<file path="src/rtl/router_pkg.sv">
// Shared types and default geometry for the router data/parity register stage.
package router_pkg;

  localparam int DEF_DATA_W    = 8;
  localparam int DEF_ADDR_W    = 2;
  localparam int DEF_NUM_PORTS = 3;
  localparam int DEF_LEN_W     = DEF_DATA_W - DEF_ADDR_W;

  // Header byte layout: length in the upper bits, destination in the lower bits.
  typedef struct packed {
    logic [DEF_LEN_W-1:0]  len;
    logic [DEF_ADDR_W-1:0] addr;
  } hdr_t;

  typedef enum logic [2:0] {
    DECODE_ADDRESS,
    LOAD_FIRST_DATA,
    LOAD_DATA,
    LOAD_PARITY,
    FIFO_FULL_STATE,
    LOAD_AFTER_FULL,
    WAIT_TILL_EMPTY,
    CHECK_PARITY_ERROR
  } fsm_state_t;

endpackage

</file>
<file path="src/rtl/router_parity_acc.sv">
// Running XOR parity accumulator; with ROUTER_LEN_CHECK_EN it also keeps a
// saturating count of payload bytes.
module router_parity_acc
  import router_pkg::*;
#(
  parameter int DATA_W = DEF_DATA_W
`ifdef ROUTER_LEN_CHECK_EN
  ,
  parameter int LEN_W  = DEF_LEN_W
`endif
) (
  input  logic              clock,
  input  logic              resetn,
  input  logic              clr,
  input  logic              en,
  input  logic [DATA_W-1:0] din,
`ifdef ROUTER_LEN_CHECK_EN
  input  logic              cnt_en,
  output logic [LEN_W-1:0]  byte_cnt,
`endif
  output logic [DATA_W-1:0] parity
);

  always_ff @(posedge clock) begin
    if (!resetn || clr) begin
      parity   <= '0;
`ifdef ROUTER_LEN_CHECK_EN
      byte_cnt <= '0;
`endif
    end else if (en) begin
      parity <= parity ^ din;
`ifdef ROUTER_LEN_CHECK_EN
      // Saturate so an over-long packet can never wrap back to a legal length.
      if (cnt_en && byte_cnt != '1) byte_cnt <= byte_cnt + LEN_W'(1);
`endif
    end
  end

endmodule

</file>
<file path="src/rtl/router_reg_param.sv">
// Router data/parity register stage: header latch, FIFO write data, full-hold
// byte, parity/address/length checks. Optional length check: ROUTER_LEN_CHECK_EN.
module router_reg_param
  import router_pkg::*;
#(
  parameter int DATA_W    = DEF_DATA_W,
  parameter int ADDR_W    = DEF_ADDR_W,
  parameter int NUM_PORTS = DEF_NUM_PORTS,
  parameter int LEN_W     = DATA_W - ADDR_W
) (
  input  logic              clock,
  input  logic              resetn,
  input  logic [DATA_W-1:0] data_in,
  input  logic              pkt_valid,
  input  logic              fifo_full,
  input  logic              rst_int_reg,
  input  logic              detect_add,
  input  logic              lfd_state,
  input  logic              ld_state,
  input  logic              laf_state,
  input  logic              full_state,
  output logic [DATA_W-1:0] dout,
  output logic              parity_done,
  output logic              low_pkt_valid,
  output logic              err,
  output logic              addr_err,
  output logic              len_err
);

  localparam logic [ADDR_W:0] PORTS_LIM = (ADDR_W+1)'(NUM_PORTS);

  logic [DATA_W-1:0] header_reg, hold_reg, pkt_parity, int_parity, acc_din;
  logic              done_q, hdr_acc, hdr_fold, ld_pay, ld_par, byte_fold, parity_chk;

  assign hdr_acc    = detect_add && pkt_valid;
  assign hdr_fold   = !detect_add && lfd_state;
  assign ld_pay     = !detect_add && !lfd_state && ld_state && pkt_valid;
  assign ld_par     = !detect_add && !lfd_state && ld_state && !pkt_valid;
  // A byte parked by fifo_full is folded when first seen in LOAD_DATA, never on replay.
  assign byte_fold  = ld_pay && !full_state;
  assign acc_din    = hdr_fold ? header_reg : data_in;
  assign parity_chk = parity_done && !done_q;

`ifdef ROUTER_LEN_CHECK_EN
  logic [LEN_W-1:0] byte_cnt;
`endif

  router_parity_acc #(
    .DATA_W (DATA_W)
`ifdef ROUTER_LEN_CHECK_EN
    ,
    .LEN_W  (LEN_W)
`endif
  ) u_acc (
    .clock    (clock),
    .resetn   (resetn),
    .clr      (hdr_acc),
    .en       (hdr_fold || byte_fold),
    .din      (acc_din),
`ifdef ROUTER_LEN_CHECK_EN
    .cnt_en   (byte_fold),
    .byte_cnt (byte_cnt),
`endif
    .parity   (int_parity)
  );

  always_ff @(posedge clock) begin
    if (!resetn) begin
      header_reg    <= '0;
      hold_reg      <= '0;
      pkt_parity    <= '0;
      dout          <= '0;
      parity_done   <= 1'b0;
      done_q        <= 1'b0;
      low_pkt_valid <= 1'b0;
      err           <= 1'b0;
      addr_err      <= 1'b0;
`ifdef ROUTER_LEN_CHECK_EN
      len_err       <= 1'b0;
`endif
    end else begin
      done_q <= parity_done;
      // Checks resolve once, the cycle after parity_done rises; a header accept below wins.
      if (parity_chk) begin
        err <= (int_parity != pkt_parity);
`ifdef ROUTER_LEN_CHECK_EN
        len_err <= (byte_cnt != LEN_W'(header_reg[DATA_W-1:ADDR_W]));
`endif
      end

      if (detect_add) begin
        if (pkt_valid) begin
          header_reg  <= data_in;
          pkt_parity  <= '0;
          parity_done <= 1'b0;
          err         <= 1'b0;
          addr_err    <= ({1'b0, data_in[ADDR_W-1:0]} >= PORTS_LIM);
`ifdef ROUTER_LEN_CHECK_EN
          len_err     <= 1'b0;
`endif
        end
      end else if (lfd_state) begin
        dout <= header_reg;
      end else if (ld_state) begin
        if (pkt_valid) begin
          if (fifo_full) hold_reg <= data_in;
          else           dout     <= data_in;
        end else begin
          pkt_parity <= data_in;
          if (!fifo_full) begin
            dout        <= data_in;
            parity_done <= 1'b1;
          end
        end
      end else if (laf_state) begin
        dout <= hold_reg;
        if (low_pkt_valid) parity_done <= 1'b1;
      end

      if (rst_int_reg)  low_pkt_valid <= 1'b0;
      else if (ld_par)  low_pkt_valid <= 1'b1;
    end
  end

`ifndef ROUTER_LEN_CHECK_EN
  assign len_err = 1'b0;
  // LEN_W only shapes the length check; referenced here so both builds elaborate alike.
  if (LEN_W > 0) begin : g_no_len_check
  end
`endif

endmodule

</file>
<file path="config.mk">
export PLATFORM = ihp-sg13g2
export DESIGN_NAME = router_reg_param
export DESIGN_NICKNAME = d
export VERILOG_FILES = /design/src/rtl/router_pkg.sv /design/src/rtl/router_parity_acc.sv /design/src/rtl/router_reg_param.sv
export SDC_FILE = /design/constraint.sdc
export NUM_CORES = 1
export LEC_CHECK = 0
export BUFFER_PORTS_ARGS = -buffer_cell sg13g2_buf_2
export CORE_MARGIN = 20
export CORE_UTILIZATION = 48
export CTS_BUF_LIST = sg13g2_buf_8
export CTS_CLUSTER_SIZE = 6
export DETAILED_ROUTE_END_ITERATION = 10
export PLACE_DENSITY = 0.69
export SYNTH_ARGS = -nofsm -noshare
export SYNTH_HDL_FRONTEND = slang
export SYNTH_HIERARCHICAL = 1
export SYNTH_SLANG_ARGS = --single-unit
</file>
<file path="constraint.sdc">
create_clock -name clock -period 3 [get_ports clock]
set_input_delay 0.6 -clock clock [delete_from_list [all_inputs] [get_ports clock]]
set_output_delay 0.6 -clock clock [all_outputs]
set_load 0.005 [all_outputs]
</file>
After elaboration in Yosys (flattened, before gate mapping)
Index checks and enable logic that the tools add are counted.
{"block": "totals", "wordCells": 69, "input_bits": 18, "regBits": 45}
{"block": "op_classes", "magnitude_cmp": 1, "n_eq_ne": 7, "bitwise_logic": 4, "n_reduce_logical": 26, "mux": 21}
{"cell": "8-bit 2-to-1 mux", "count": 10}
{"cell": "1-bit 2-to-1 mux", "count": 11}
{"cell": "3-bit nonzero test", "count": 3}
{"cell": "1-bit logical AND", "count": 8}
{"cell": "8-bit != test", "count": 1}
{"cell": "8-bit bitwise XOR", "count": 1}
{"cell": "1-bit zero test", "count": 6}
{"cell": "3-bit != test (second input constant)", "count": 2}
{"cell": "6-bit AND reduction", "count": 1}
{"cell": "5-bit AND reduction", "count": 1}
{"cell": "2-bit != test (second input constant)", "count": 2}
{"cell": "4-bit != test (second input constant)", "count": 1}
{"cell": "4-bit AND reduction", "count": 1}
{"cell": "1-bit inverter", "count": 3}
{"cell": "3-bit AND reduction", "count": 1}
{"cell": "2-bit >= comparator (second input constant)", "count": 1}
{"cell": "1-bit logical OR", "count": 2}
{"cell": "2-bit by 1-bit != test with 1-bit output (second input constant)", "count": 1}
{"cell": "2-bit AND reduction", "count": 1}
{"cell": "2-bit nonzero test", "count": 1}
{"cell": "2-bit OR reduction", "count": 1}

Logic depth before layout (Yosys ltp)
Gate-level depths: netlist (run 1).
{"block": "depth", "depth_word": 6, "depth_mapped": 8, "ltp_nobuf": 7}

Hierarchy
Netlist (run 1), hierarchy kept.
{"module": "router_reg_param", "n_inst": 1, "area_each_um2": 3730.4, "seq_area_each_um2": 1812.6, "cells_each": 223}
{"module": "router_parity_acc", "n_inst": 1, "area_each_um2": 645.9, "seq_area_each_um2": 391.9, "cells_each": 34}

Worst setup path before layout (run 1)
OpenSTA, ideal clock, no wires.
{"block": "synth_timing", "path_kind": "input port to flip-flop", "from": "input port detect_add", "to": "register u_acc.parity[0]", "slack_ns": 1.586, "n_path_buf": 2, "t_arrival_ns": 1.292, "cell_stages": 6, "path_cell_list": "buf_1 buf_2 a21oi_1 nand2_1 xor2_1 nor2_1"}
{"block": "synth_between", "elab_chain_cells": 6}
{"item": "from (decl)", "line_no": "router_reg_param.sv:17", "text": "input logic detect_add,"}
{"item": "1-bit zero test", "line_no": "router_reg_param.sv:36, router_reg_param.sv:37"}
{"item": "1-bit logical AND (3 in a row)", "line_no": "router_reg_param.sv:37", "text": "assign ld_pay = !detect_add && !lfd_state && ld_state && pkt_valid;"}
{"item": "1-bit logical AND", "line_no": "router_reg_param.sv:40", "text": "assign byte_fold = ld_pay && !full_state;"}
{"item": "1-bit logical OR", "line_no": "router_reg_param.sv:58", "text": ".en (hdr_fold || byte_fold),"}
{"item": "to (signal assigned)", "line_no": "router_parity_acc.sv:31", "text": "parity <= parity ^ din;"}
{"item": "to (decl)", "line_no": "router_parity_acc.sv:21", "text": "output logic [DATA_W-1:0] parity"}
Parallel ways exist; a longest one is shown, timed or not.
A chain may end at the register's enable or synchronous reset.

Final worst setup path (run 1)
{"block": "layout_timing", "from": "input port detect_add", "to": "register hold_reg[4]"}
{"block": "layout_between", "elab_chain_cells": 2}
{"item": "1-bit inverter (no source line)"}
{"item": "5-bit AND reduction (no source line)"}
{"item": "to (signal assigned)", "line_no": "router_reg_param.sv:106", "text": "if (fifo_full) hold_reg <= data_in;"}
{"item": "to (decl)", "line_no": "router_reg_param.sv:32", "text": "logic [DATA_W-1:0] header_reg, hold_reg, pkt_parity, int_parity, acc_din;"}
Every way passes these cells.

==> results_dict.tcl, run 1 <==
set metrics [dict create \
    status "finished clean" \
    die_y_um 135 \
    post-route-min-period_ns 1.59 \
    rows 24 \
    arrival_ns 1.64 \
    grt_pass1_vias 2025 \
    fin_util_pct 59.4 \
    clk_path_buf_depth 2 \
    routed_wl_mm 7.41 \
    p_leak_nw 239 \
    setup.worst_path.class "in2reg" \
    rr_endpoint "err" \
    clkLatencyLatePin_ns 0.17 \
    startpoint_type "input port" \
    antenna_found_initial 0 \
    maxCapViolations 0 \
    finalNetCount 360 \
    synth_top_area_cell "dfrbpq_1" \
    die_w_um 135 \
    ys_warn_count 4 \
    crit_family "simple AND/OR/NAND/NOR gates" \
    cts-hold-fix-buffers 0 \
    vdd_ir_drop_max_mv 3.29 \
    relSlewSlack_pct 81.0 \
    required_ns 3.06 \
    synthDominantCellAreaShare_pct 50.4 \
    path_clk_slew_ns 0.03 \
    drtIter0Drc 80 \
    period_share_pct 52.9 \
    place_congestion 0.492 \
    ant_nets 0 \
    port-buffer-count 29 \
    cts_tree "built" \
    cts_buffers 9 \
    syn_avg_cell_area_um2 17.0 \
    slowest_delay_ns 0.38 \
    grt_max_degree 9 \
    power.density_nw_per_um2 255 \
    vias 1850 \
    fin_tns_setup_ns 0 \
    synth_most_common_cell "dfrbpq_1" \
    crit_buf_inv 2 \
    finalNonFillerCells 343 \
    cts.sinks 45 \
    ctsResizeCount 0 \
    grt_pass1_wl_mm 12.1 \
    final-max-slew-violation-count 0 \
    num-fill-cells 480 \
    drive_gt1_share_pct 13.4 \
    ys.flop_type "dfrbpq_1" \
    path_max_fanout 8 \
    synth_cells 257 \
    worstRegToRegCells 4 \
    hold_class "reg2reg" \
    setup_viol 0 \
    ys_top_cells_by_area "dfrbpq_1 50%, nand2_1 6.8%, mux2_1 6.6%" \
    initial_utilization_pct 50.8 \
    drv_fanout 0 \
    end_kind "flop" \
    post-dp-hpwl_mm 5.79 \
    antenna_cells 0 \
    pin_count 31 \
    taps 0 \
    final_cell_area_um2 5130 \
    grt_usage_pct 6.10 \
    rrSetupSlack_ns 2.16 \
    ys_ff_latch 45 \
    final_hold_viol_count 0 \
    netlist_top_cells_count "45 x dfrbpq_1, 41 x nand2_1, 28 x a21oi_1" \
    htree_levels 3 \
    viasPerCell 5.39 \
    path_cells "buf_2 -> buf_1 -> nor2_2 -> and4_1 -> mux2_1 -> and2_1" \
    crit_start "detect_add" \
    synthesis.area_um2 4380 \
    place_area_um2 4900 \
    ys_types 31 \
    rsz0062_at_grt "no" \
    dp_cells 331 \
    timing.hold.ws_ns 0.293 \
    wl_per_cell_um 21.6 \
    die_area_um2 18400 \
    placeableCoreArea_um2 8620 \
    clock_skew_ns 0.00393 \
    critPathSlowestCell "and4_1" \
    dr.pass1.iters 4 \
    clock.fmax_mhz 630 \
    cp.depth 6 \
    gr-total-overflow 0 \
    crit-reg2reg-launch "pkt_parity[7]" \
    tightest_slew_ns 0.476 \
    cts_setup_buffers 0 \
    drc_errors 0 \
    yosysSeqAreaShare_pct 50.4 \
    syn2layout_area_growth_pct 17.1 \
    root_buffer "buf_8" \
    setup.worst_path.end "hold_reg[4]" \
]
-- worst register-to-register path: cells and delay by family, from the launching register on --
kind | cells | stage delay, ns
DFF | 1 | 0.20
and+or+nand+nor | 3 | 0.42
xor gates and xnor gates | 1 | 0.11
-- placed cells by master (no fill, tap or decap) --
| cell | count |
|---|---|
| nor3_1 | 3 |
| o21ai_1 | 23 |
| nand2b_1 | 1 |
| inv_1 | 12 |
| and4_1 | 2 |
| and2_1 | 20 |
| dfrbpq_1 | 45 |
| or2_2 | 1 |
| nor2b_1 | 2 |
| a21oi_1 | 28 |
| mux2_2 | 2 |
| buf_1 | 16 |
| a221oi_1 | 1 |
| tielo | 1 |
| nand2b_2 | 1 |
| mux2_1 | 16 |
| a22oi_1 | 1 |
| xor2_1 | 15 |
| tiehi | 45 |
| nor2b_2 | 1 |
| nor2_2 | 2 |
| nand3_1 | 1 |
| nor2_1 | 10 |
| buf_2 | 29 |
| xnor2_1 | 1 |
| or3_1 | 8 |
| nand3b_1 | 3 |
| nand2_1 | 41 |
| nor4_1 | 2 |
| a21oi_2 | 1 |
| buf_8 | 9 |
-- stage by stage --
step / setup slack, ns / power (W)
3_3_place_gp: 1.27 / 0.000938
3_5_place_dp: 1.26 / 0.000939
5_1_grt: 1.33 / 0.00135
2_1_floorplan: 1.59 / 0.000910
4_1_cts: 1.44 / 0.00132
6_report: 1.41 / 0.00131
-- worst min-delay path by stage --
stage                  start       endpoint  slack, ns  cells past startpoint
2_1_floorplan  pkt_parity[5]  pkt_parity[5]       0.27                      2
3_3_place_gp   pkt_parity[1]  pkt_parity[1]       0.28                      2
3_5_place_dp   pkt_parity[1]  pkt_parity[1]       0.29                      2
4_1_cts        pkt_parity[1]  pkt_parity[1]       0.30                      2
5_1_grt        pkt_parity[4]  pkt_parity[4]       0.32                      2
6_report       pkt_parity[1]  pkt_parity[1]       0.29                      2
-- routing by layer --
layer   global-route usage [%]  wire [µm]  vias to the layer above
Metal1                       -          -                     1016
Metal2                    15.7       3960                      817
Metal3                    9.46       3320                       17
Metal4                       0        123                        0
Metal5                       0          0                        -
-- final cells by class --
class / count / area [µm²] / area share [%]
inverter: 9 / 49.0 / 0.956
clock buffer: 9 / 212 / 4.14
clock inverter: 3 / 16.3 / 0.319
sequential: 45 / 2200 / 43.0
tie: 46 / 334 / 6.51
multi-input combinational: 186 / 1930 / 37.7
timing repair buffer: 45 / 379 / 7.40
-- power breakdown --
| group | total, W | switching (W) | internal [W] |
|---|---|---|---|
| Clock | 0.000375 | 0.000152 | 0.000223 |
| Sequential | 0.000841 | 0.00000715 | 0.000834 |
| Combinational | 0.0000913 | 0.0000535 | 0.0000377 |
| Total | 0.00131 | 0.000212 | 0.00109 |
-- kinds of logic (layout without fill, tap and decap cells) --
logic type	Yosys count	in the layout	share of synthesized area, %
xor+xnor	16	16	5.31
simple gates	98	98	19.8
compound gates	54	54	11.5
other cells	3	46	0.498
mux	18	18	7.55
buf+inv	23	66	5.02
flops	45	45	50.4
No activity file was read; power rests on OpenSTA's default activity.
==> run 2: changes to the inputs <==
--- a/config.mk
+++ b/config.mk
@@ -11,7 +11,7 @@
 export CTS_BUF_LIST = sg13g2_buf_8
 export CTS_CLUSTER_SIZE = 6
 export DETAILED_ROUTE_END_ITERATION = 10
-export PLACE_DENSITY = 0.69
+export PLACE_DENSITY = 0.72
 export SYNTH_ARGS = -nofsm -noshare
 export SYNTH_HDL_FRONTEND = slang
 export SYNTH_HIERARCHICAL = 1
==> constraint.sdc (replaced) <==
create_clock -name clock -period 1.45 [get_ports clock]
set_input_delay 0.29 -clock clock [delete_from_list [all_inputs] [get_ports clock]]
set_output_delay 0.29 -clock clock [all_outputs]
set_load 0.005 [all_outputs]
==> run 2 against run 1 <==
Die area unchanged. Final cell count up 0.87%. Sequential power grew 110%. Register-to-register slack worse by 1.5 ns. Core utilization up 0.34 points. Combinational power rose by 110%. Global-route usage rose by 0.52 points. Clock-buffer cell count did not move. Clock power grew 110%. Critical path depth fell by 1. Largest cell class unchanged. Wire length increased by 10%. Clock skew decreased by 0.00097 ns.
==> results_dict.tcl, run 2 (synthesis results as in run 1) <==
set metrics [dict create \
    ctsResizeCount 0 \
    final_hold_viol_count 0 \
    drt-metal2-wl_mm 4.42 \
    cts_buffers 9 \
    grt_usage_pct 6.62 \
    seqPwrFrac_pct 63.8 \
    viasPerCell 5.44 \
    path_clk_slew_ns 0.03 \
    top_layer "Metal4" \
    grt_pass1_vias 2005 \
    p_int_w 0.00227 \
    drtIter0Drc 115 \
    clk_path_buf_depth 2 \
    post-route-min-period_ns 1.12 \
    wl_per_cell_um 23.6 \
    p_leak_nw 238 \
    path_max_fanout 8 \
    tightest_slew_ns 0.373 \
    power_switching_share_pct 16.8 \
    root_buffer "buf_8" \
    die_w_um 135 \
    clkLatencyLatePin_ns 0.18 \
    final_cell_area_um2 5150 \
    ant_nets 0 \
    critPathSlowestCell "and4_1" \
    power.switching_w 0.000459 \
    cp.depth 5 \
    gr-total-overflow 0 \
    arrival_ns 1.18 \
    taps 0 \
    antenna_found_initial 0 \
    power.density_nw_per_um2 529 \
    placeableCoreArea_um2 8620 \
    path_cells "buf_2 -> nor2_2 -> and4_1 -> mux2_1 -> and2_1" \
    wl_metal4_um 155 \
    startpoint_type "input port" \
    clock.fmax_mhz 893 \
    cts.sinks 45 \
    period_share_pct 77.2 \
    required_ns 1.51 \
    grt_pass1_wl_mm 13.0 \
    wl_metal3_mm 3.58 \
    routed_wl_mm 8.15 \
    syn2layout_area_growth_pct 17.8 \
    slowest_delay_ns 0.36 \
    antenna_cells 0 \
    port-buffer-count 29 \
    crit_family "simple AND/OR/NAND/NOR gates" \
    worstRegToRegCells 4 \
    crit_start "detect_add" \
    place_congestion 0.491 \
    p_clk_share_pct 29.0 \
    combinationalPowerShare_pct 7.2 \
    hp-start "rst_int_reg" \
    post-dp-hpwl_mm 6.34 \
    drc_errors 0 \
    hold_class "in2reg" \
    most-common-layout-cells "45 x dfrbpq_1, 45 x tiehi, 41 x nand2_1" \
    crit-reg2reg-launch "u_acc/parity[2]" \
    vdd_ir_drop_max_mv 4.70 \
    hold_depth 2 \
    finalNetCount 363 \
    fin_tns_setup_ns 0 \
    setup_viol 0 \
    crit_buf_inv 1 \
    num-fill-cells 474 \
    cts_setup_buffers 0 \
    final-max-slew-violation-count 0 \
    maxCapViolations 0 \
    rsz0062_at_grt "no" \
    cts-hold-fix-buffers 0 \
    drv_fanout 0 \
    cts_tree "built" \
    die_area_um2 18400 \
    setup.worst_path.class "in2reg" \
    grt_max_degree 9 \
    htree_levels 3 \
    place_area_um2 4930 \
    dr.pass1.iters 4 \
    die_y_um 135 \
    end_kind "flop" \
    pin_count 31 \
    initial_utilization_pct 50.8 \
    drive_gt1_share_pct 13.6 \
    relSlewSlack_pct 85.1 \
    rows 24 \
    clock_skew_ns 0.00296 \
    vias 1881 \
    status "finished clean" \
]
run 2: layout make-up:
type                       instances  area [µm²]  area share (%)
sequential                        45        2200            42.8
inverter                           9        49.0           0.950
multi-input combinational        186        1930            37.5
clock buffer                       9         212            4.12
clock inverter                     3        16.3           0.317
tie                               46         334            6.48
timing repair buffer              48         408            7.92
run 2: worst reg2reg max path, stage delays in order (launching register included):
cell,delay [ns]
dfrbpq_1,0.19
xor2_1,0.12
nor4_1,0.17
and4_1,0.19
nor4_1,0.04
run 2: worst paths after layout:
path,end,slack (ns)
min,low_pkt_valid,0.24
min reg2reg,pkt_parity[3],0.30
max,hold_reg[7],0.33
max reg2reg,err,0.62
run 2: layer usage:
layer / vias to the layer above / global-route usage (%)
Metal5: - / 0
Metal4: 0 / 0
Metal3: 24 / 10.2
Metal2: 832 / 17.1
Metal1: 1025 / -
run 2: power groups by stage:
| stage | registers [W] | logic, W | clock network [W] |
|---|---|---|---|
| 2_1_floorplan | 0.00175 | 0.000133 | 0 |
| 3_3_place_gp | 0.00175 | 0.000190 | 0 |
| 3_5_place_dp | 0.00176 | 0.000194 | 0 |
| 4_1_cts | 0.00174 | 0.000195 | 0.000807 |
| 5_1_grt | 0.00174 | 0.000218 | 0.000855 |
| 6_report | 0.00174 | 0.000196 | 0.000790 |
run 2: through the flow:
stage	utilization, %	power [W]	setup slack (ns)	cells	hold slack (ns)
5_1_grt	59.8	0.00281	0.255	346	0.227
4_1_cts	59.8	0.00274	0.350	346	0.229
6_report	59.8	0.00273	0.331	346	0.240
2_1_floorplan	-	0.00188	0.346	300	0.272
3_5_place_dp	57.1	0.00195	0.164	334	0.288
3_3_place_gp	57.1	0.00194	0.180	334	0.285
